--- config.mk ---
export PLATFORM = ihp-sg13g2
export DESIGN_NAME = multicycle_ctrl
export DESIGN_NICKNAME = d
export VERILOG_FILES = /design/src/rtl/multicycle_ctrl.sv
export SDC_FILE = /design/constraint.sdc
export NUM_CORES = 1
export LEC_CHECK = 0
export BUFFER_PORTS_ARGS = -buffer_cell sg13g2_buf_2
export CORE_UTILIZATION = 58
export CTS_CLUSTER_SIZE = 4
export DETAILED_ROUTE_END_ITERATION = 8
export PLACE_DENSITY = 0.87
export SETUP_SLACK_MARGIN = 0.4
export SYNTH_ARGS = -nofsm -noshare
export SYNTH_HDL_FRONTEND = slang
export SYNTH_SLANG_ARGS = --single-unit
--- constraint.sdc ---
create_clock -name clk -period 3.41 [get_ports clk]
set_input_delay 0.1705 -clock clk [delete_from_list [all_inputs] [get_ports clk]]
set_output_delay 0.1705 -clock clk [all_outputs]
set_load 0.02 [all_outputs]
--- src/rtl/multicycle_ctrl.sv ---
// multicycle_ctrl: multi-cycle sequencer for the MIPS-subset datapath.
// It steps each instruction through fetch/decode/execute/memory/writeback and
// drives the datapath enables, the ALU function and the memory handshake.
// Outputs are Moore decodes of the state register. The exceptions are
// ir_write and pc_write, which follow mem_ready inside FETCH.
// The block counts retired instructions. It halts with sticky flags on an
// illegal encoding or on a memory wait timeout.
module multicycle_ctrl #(
   parameter int WAIT_LIMIT = 15,
   parameter int CNT_W      = 32
) (
   input  logic             clk,
   input  logic             rst_n,
   input  logic [5:0]       opcode,
   input  logic [5:0]       funct,
   input  logic             mem_ready,
   output logic             pc_write,
   output logic             ir_write,
   output logic             i_or_d,
   output logic             mem_read,
   output logic             mem_write,
   output logic             alu_src_a,
   output logic [1:0]       alu_src_b,
   output logic [5:0]       alu_func,
   output logic             reg_dst,
   output logic             mem_to_reg,
   output logic             reg_write,
   output logic [1:0]       data_size,
   output logic [3:0]       state,
   output logic             busy,
   output logic             illegal,
   output logic             timeout,
   output logic [CNT_W-1:0] retired
);

   // State encodings (visible on the debug state port)
   localparam logic [3:0] S_FETCH  = 4'd0;
   localparam logic [3:0] S_DECODE = 4'd1;
   localparam logic [3:0] S_EXEC_R = 4'd2;
   localparam logic [3:0] S_EXEC_I = 4'd3;
   localparam logic [3:0] S_ADDR   = 4'd4;
   localparam logic [3:0] S_MEM_RD = 4'd5;
   localparam logic [3:0] S_MEM_WR = 4'd6;
   localparam logic [3:0] S_WB_R   = 4'd7;
   localparam logic [3:0] S_WB_I   = 4'd8;
   localparam logic [3:0] S_WB_MEM = 4'd9;
   localparam logic [3:0] S_HALT   = 4'd10;

   // Instruction encodings
   localparam logic [5:0] OP_RTYPE = 6'b000000;
   localparam logic [5:0] OP_ADDI  = 6'b001000;
   localparam logic [5:0] OP_LW    = 6'b100011;
   localparam logic [5:0] OP_SW    = 6'b101011;
   localparam logic [5:0] FN_ADD   = 6'b100000;

   // The counter only needs to reach WAIT_LIMIT: the FSM leaves the wait state at the limit
   localparam int WCNT_W = $clog2(WAIT_LIMIT + 1);
   localparam logic [WCNT_W-1:0] WAIT_MAX = WCNT_W'(WAIT_LIMIT);

   // Supported R-type function codes: ADD, SUB, AND, OR, XOR, NOR
   function automatic logic legal_rfunct(input logic [5:0] f);
      logic ok;
      case (f)
         6'b100000: ok = 1'b1;
         6'b100010: ok = 1'b1;
         6'b100100: ok = 1'b1;
         6'b100101: ok = 1'b1;
         6'b100110: ok = 1'b1;
         6'b100111: ok = 1'b1;
         default:   ok = 1'b0;
      endcase
      return ok;
   endfunction

   // States that hold a memory request open until mem_ready
   function automatic logic is_wait_state(input logic [3:0] s);
      logic w;
      case (s)
         S_FETCH:  w = 1'b1;
         S_MEM_RD: w = 1'b1;
         S_MEM_WR: w = 1'b1;
         default:  w = 1'b0;
      endcase
      return w;
   endfunction

   logic [3:0]        state_q,    state_d;
   logic              is_store_q, is_store_d;
   logic              illegal_q,  illegal_d;
   logic              timeout_q,  timeout_d;
   logic [WCNT_W-1:0] wait_cnt_q, wait_cnt_d;
   logic [CNT_W-1:0]  retired_q,  retired_d;
   logic              retire_s;
   logic              wait_limit_s;

   // A memory state has used up its allowance of wait cycles
   assign wait_limit_s = (wait_cnt_q == WAIT_MAX);

   // Next-state logic, sticky error flags and retire strobe
   always_comb begin
      state_d    = state_q;
      is_store_d = is_store_q;
      illegal_d  = illegal_q;
      timeout_d  = timeout_q;
      retire_s   = 1'b0;
      case (state_q)
         S_FETCH: begin
            if (mem_ready) begin
               state_d = S_DECODE;
            end else if (wait_limit_s) begin
               state_d   = S_HALT;
               timeout_d = 1'b1;
            end else begin
               state_d = S_FETCH;
            end
         end
         S_DECODE: begin
            if ((opcode == OP_RTYPE) && legal_rfunct(funct)) begin
               state_d = S_EXEC_R;
            end else if (opcode == OP_ADDI) begin
               state_d = S_EXEC_I;
            end else if (opcode == OP_LW) begin
               state_d    = S_ADDR;
               is_store_d = 1'b0;
            end else if (opcode == OP_SW) begin
               state_d    = S_ADDR;
               is_store_d = 1'b1;
            end else begin
               state_d   = S_HALT;
               illegal_d = 1'b1;
            end
         end
         S_EXEC_R: state_d = S_WB_R;
         S_EXEC_I: state_d = S_WB_I;
         // Load/store was resolved in DECODE; opcode is not looked at again here
         S_ADDR: begin
            if (is_store_q) begin
               state_d = S_MEM_WR;
            end else begin
               state_d = S_MEM_RD;
            end
         end
         S_MEM_RD: begin
            if (mem_ready) begin
               state_d = S_WB_MEM;
            end else if (wait_limit_s) begin
               state_d   = S_HALT;
               timeout_d = 1'b1;
            end else begin
               state_d = S_MEM_RD;
            end
         end
         S_MEM_WR: begin
            if (mem_ready) begin
               state_d  = S_FETCH;
               retire_s = 1'b1;
            end else if (wait_limit_s) begin
               state_d   = S_HALT;
               timeout_d = 1'b1;
            end else begin
               state_d = S_MEM_WR;
            end
         end
         S_WB_R, S_WB_I, S_WB_MEM: begin
            state_d  = S_FETCH;
            retire_s = 1'b1;
         end
         S_HALT: state_d = S_HALT;
         // Any unused code is treated as a fault and parks the sequencer
         default: state_d = S_HALT;
      endcase
   end

   // Wait counter: cleared on every state change, counts not-ready cycles in memory states
   always_comb begin
      wait_cnt_d = wait_cnt_q;
      if (state_d != state_q) begin
         wait_cnt_d = '0;
      end else if (is_wait_state(state_q) && !mem_ready && !wait_limit_s) begin
         wait_cnt_d = wait_cnt_q + WCNT_W'(1);
      end else begin
         wait_cnt_d = wait_cnt_q;
      end
   end

   // Retired-instruction counter, wraps naturally
   always_comb begin
      if (retire_s) begin
         retired_d = retired_q + CNT_W'(1);
      end else begin
         retired_d = retired_q;
      end
   end

   // Sequencer registers with asynchronous active-low reset
   always_ff @(posedge clk or negedge rst_n) begin
      if (!rst_n) begin
         state_q    <= S_FETCH;
         is_store_q <= 1'b0;
         illegal_q  <= 1'b0;
         timeout_q  <= 1'b0;
         wait_cnt_q <= '0;
         retired_q  <= '0;
      end else begin
         state_q    <= state_d;
         is_store_q <= is_store_d;
         illegal_q  <= illegal_d;
         timeout_q  <= timeout_d;
         wait_cnt_q <= wait_cnt_d;
         retired_q  <= retired_d;
      end
   end

   // Datapath control decode; the strobes are gated by rst_n so they drop during reset
   always_comb begin
      pc_write   = 1'b0;
      ir_write   = 1'b0;
      i_or_d     = 1'b0;
      mem_read   = 1'b0;
      mem_write  = 1'b0;
      alu_src_a  = 1'b0;
      alu_src_b  = 2'b00;
      alu_func   = 6'b000000;
      reg_dst    = 1'b0;
      mem_to_reg = 1'b0;
      reg_write  = 1'b0;
      data_size  = 2'b00;
      case (state_q)
         S_FETCH: begin
            mem_read  = rst_n;
            i_or_d    = 1'b0;
            alu_src_a = 1'b0;
            alu_src_b = 2'b01;
            alu_func  = FN_ADD;
            ir_write  = mem_ready & rst_n;
            pc_write  = mem_ready & rst_n;
         end
         S_EXEC_R: begin
            alu_src_a = 1'b1;
            alu_src_b = 2'b00;
            alu_func  = funct;
         end
         S_EXEC_I, S_ADDR: begin
            alu_src_a = 1'b1;
            alu_src_b = 2'b10;
            alu_func  = FN_ADD;
         end
         S_MEM_RD: begin
            mem_read  = rst_n;
            i_or_d    = 1'b1;
            data_size = 2'b10;
         end
         S_MEM_WR: begin
            mem_write = rst_n;
            i_or_d    = 1'b1;
            data_size = 2'b10;
         end
         S_WB_R: begin
            reg_write = rst_n;
            reg_dst   = 1'b1;
         end
         S_WB_I: begin
            reg_write = rst_n;
            reg_dst   = 1'b0;
         end
         S_WB_MEM: begin
            reg_write  = rst_n;
            reg_dst    = 1'b0;
            mem_to_reg = 1'b1;
         end
         // DECODE and HALT drive no enables
         default: begin
            pc_write = 1'b0;
         end
      endcase
   end

   assign state   = state_q;
   assign busy    = (state_q != S_HALT);
   assign illegal = illegal_q;
   assign timeout = timeout_q;
   assign retired = retired_q;

endmodule
# Word-level counts from Yosys, hierarchy flattened
# Index checks and enable logic that the tools add are counted.
# Widths: inputs -> output; s select.
# word_totals
ram_bits,0
romBits,0
ff_bits,43
memories,0
latchBits,0
# op_classes
div,0
n_addsub,2
muxes,33
n_reduce_logical,20
n_mul,0
order_cmp,0
eq_ne,21
bitwise_logic,6
shift,0
# op_table
op,count
$eq 6x6->1 const B,8
$mux 4,12
$add 32x1->32 const B,1
$pmux 4 s8,1
$eq 4x3->1 const B,4
$mux 1,15
$eq 4x4->1 const B,3
$pmux 6 s2,1
$reduce_or 3->1,4
$eq 4x2->1 const B,2
$eq 6x4->1 const B,1
$logic_not 6->1,1
$reduce_or 2->1,3
$reduce_or 6->1,1
$not 1->1,5
$reduce_and 5->1,1
$add 4x1->4 const B,1
$eq 4x1->1 const B,1
$logic_not 4->1,1
$mux 2,2
$ne 4x4->1,1
$ne 4x4->1 const B,1
$pmux 2 s2,1
$reduce_and 4->1,1
6 further kinds,10

# Depth between registers and ports, before layout
# logic_depth
word_depth,13
mapped_depth,7
mapped_depth_nobuf,6

# Worst setup path after synthesis
# OpenSTA, ideal clock, no wires.
# synth_path
kind,reg-to-reg
from,register retired_q[5] (netlist: retired[5])
to,register retired_q[20] (netlist: retired[20])
setup_ns,0.125
n_path_buf,2
slack_ns,2.206
t_arrival_ns,1.079
t_required_ns,3.285
path_stages_with_launch,8
cell_sequence,dfrbpq_1 -> nand3_1 -> nor3_2 -> nand3_1 -> buf_4 -> buf_8 -> nor4_2 -> xor2_1
# synth_via
elab_chain_cells,1
# synth_rtl
item,line_no,text
start: declaration,92,"logic [CNT_W-1:0] retired_q, retired_d;"
start signal: assignment,210,retired_q <= retired_d;
$add 32x1->32,189,retired_d = retired_q + CNT_W'(1);
# No other way between the ends.
# A chain may end at the register's enable or synchronous reset.

# Worst setup path after layout
# layout_path
from,register state_q[3] (netlist: state[3])
to,register retired_q[18] (netlist: retired[18])
# layout_via
elab_chain_cells,3
elab_cells_between_ends,6
# layout_rtl
item,line_no,text
start: declaration,87,"logic [3:0] state_q, state_d;"
start signal: assignment,205,state_q <= state_d;
$eq 4x3->1 / $eq 4x4->1 (equally long branches),106,case (state_q)
$reduce_or 3->1 (no line),n/a,
$pmux 1 s2 *,106,
# Every way passes the cells marked *; elsewhere a longest branch is shown, timed or not.

==> results.md <==
* Status: complete, no violations
* Setup tns final at 0 ns
* Final setup violating endpoints at 0
* CP Data Required Time at between 3 and 4 ns
* Via/cell ratio at between 6 and 7
* CTS sink count at between 40 and 50
* Rel. slew slack at 84.4%
* Final GP Congestion at around 0.58
* Yosys top cell area share at 44.7%
* PD cells at 295 mW/mm^2
* Worst-Skew Late Latency at about 0.23 ns
* Fin util at 70.1%
* Die Height at 125 microns
* Worst path cell trace: buf_1 -> nand3b_1 -> nor2_2 -> o21ai_1 -> buf_1 -> buf_1 -> nor4_2 -> xor2_1
* Detail Route Antenna Nets at 0
* Num ports at 73
* CP max-delay cell: o21ai_1
* FP Rows at 23
* CP most frequent cell: buf_1
* CTS clock-pin slew for the worst setup and hold paths at about 0.04 ns
* Die footprint at approximately 0.016 sq mm
* Area leader, netlist: dfrbpq_1
* Detailed Route Iter0 Violations at between 200 and 250
* Tot GR Track Use at approximately 8.4%
* Syn avg cell area at between 15 and 20 sq um
* Design Power at about 1600 uW
* Most frequent cells in the layout: 71 x buf_2, 43 x dfrbpq_1, 24 x nor2_1
* Final Hold Viols at 0
* Max-cap violations at 0
* Wire per inst at between 20 and 25 microns
* Synth Instances at 284
* CTS max path bufs at 2
* CP peak stage delay at 0.33 ns
* Largest net degree at the start of global routing at 9
* Cts hold-fix bufs at 0
* Maximum vdd ir drop at roughly 0.0035 V
* Initial antenna violation count at 0
* Yosys Warn Count at 1
* Diodes inserted at 0
* Static Leak at about 0.18 uW
* Layout Area Growth over Synthesis at 16.1%
* Max-fanout violation count at 0
* Worst slack, placed at about 1.6 ns
* Htree depth at 3
* Hold path depth at 2
* Detailed-route via count at 2275
* Clock skew at 0.00485 ns
* FF-to-FF setup slack at 1.57 ns
* Total Wirelength at a little over 9 mm
* Metal2 WL at just under 5 mm
* Tightest Hold Check Type: in2reg
* Syn Std Cell Area at around 0.0047 sq mm
* Worst Reg-to-Reg Cells at 8
* Final period utilization at between 50% and 60%
* Most common cell after layout, fill and taps aside: buf_2
* PortBufs at 71
* Max Clk Rate at ~0.54 GHz
* Slew Viols, Final at 0
* R2r endpoint: retired[18]
* Top delay family on crit path: buffers and inverters
* Fraction of layout cells with a size suffix above 1 at between 20% and 30%
* DRT Pass-1 Iters at 4
* Critical path type: reg2reg
* Worst EP arrival at about 2.0 ns
* Routed wl Metal3 at 3.89 mm
* CP Capture Type: register
* Die width at 125 microns
* Num tapcells at 0
* Final Net Count at 385
* Mapped Nets at 299
* Synth cell types at 34
* Metal4 wire length at around 350 microns
* Worst-Margin Slew at a little under 0.4 ns
* Reg-to-reg critical path startpoint: state[3]
* Setup Fix Bufs, Post-CTS at 0
* Number of global-route vias before repair at between 2000 and 2500
* Grt ovf at 0
* Startpoint types: register
* First-pass GRT wire length at 14.6 mm
* Seq cells post-synth at 43
* Hold Startpoint: opcode[3]
* # DRC at 0
* Synth area leaders: dfrbpq_1 45%, xnor2_1 6.2%, nor4_2 6.0%
* Post-synthesis sequential area ratio at about 45%
* Final worst path period need at 1.84 ns
* Fin worst setup slack at roughly 1.6 ns
* CTS Buf Count at 9
* CP max FO at 8
* CTS tree: built
* Buf/Inv on CP at 3
* Resize count post-CTS at 0
* Root buf cell: buf_4
* Worst Hold End: is_store_q
* Core area at ~0.0078 sq mm
* RSZ-0062 raised after global routing: false
* Starting Density at 60.4%
* DP HPWL at between 7 and 8 mm
state kept, by name (all words and copies together) (netlist names):
name	cells
wait_cnt_q	4
state	4
retired	32
illegal	1
timeout	1
is_store_q	1
power by group:
group | total [uW] | internal, uW | switching, uW
logic | 582 | 215 | 368
registers | 819 | 761 | 57.9
clock network | 214 | 101 | 113
cell usage after synthesis:
cell,instances
nand3_1,13
nand3b_1,2
nor2b_1,1
buf_1,8
dfrbpq_1,43
inv_1,18
nor3_1,13
nor4_1,3
nor2_2,1
tielo,1
nand2b_1,8
a22oi_1,2
buf_8,2
and4_2,1
xor2_1,16
nor3_2,4
or4_1,1
a21oi_1,6
nand2_1,17
and3_1,5
buf_2,3
mux2_1,3
and2_1,11
o21ai_1,15
a221oi_1,2
nor2_1,24
a21oi_2,1
nand4_1,15
and4_1,1
a21o_1,1
nor4_2,13
buf_4,5
or2_1,5
xnor2_1,20
layout make-up:
type,instances,area (sq um)
sequential,43,2110
multi-input combinational,204,2300
inverter,18,98.0
clock buffer,9,131
tie,1,7.26
fill,373,2340
timing repair buffer,93,804
clock inverter,5,27.2
worst max-delay path by stage:
stage / startpoint / end / cells after the start
2_1_floorplan: retired[5] / retired[20] / 7
3_3_place_gp: state[3] / retired[16] / 8
3_5_place_dp: state[3] / retired[18] / 8
4_1_cts: state[3] / retired[18] / 8
5_1_grt: state[3] / retired[18] / 8
6_report: state[3] / retired[18] / 8
metal layers:
layer / GRT usage, % / vias to the layer above / share of wire [%]
Metal1: - / 1187 / -
Metal2: 22.4 / 1016 / 54
Metal3: 12.2 / 72 / 43
Metal4: 0.365 / 0 / 3.8
Metal5: 0 / - / 0
per-stage QoR:
step / instances / cell area (sq um) / hold slack (ns)
final: 373 / 5470 / 0.152
after global routing: 373 / 5470 / 0.123
after CTS: 373 / 5470 / 0.143
after detailed placement: 359 / 5310 / 0.268
after global placement: 359 / 5310 / 0.267
after floorplan: 284 / 4710 / 0.268
logic make-up after synthesis:
kind of cell	count (synthesis)	share of synthesized area (%)
XOR/XNOR	36	11.1
AND/OR/NAND/NOR	138	30.8
flip-flops	43	44.7
multiplexers	3	1.16
buffers and inverters	36	6.43
other	1	0.154
AO/OA/AOI/OAI	27	5.70
No activity file was read; power rests on OpenSTA's default activity.
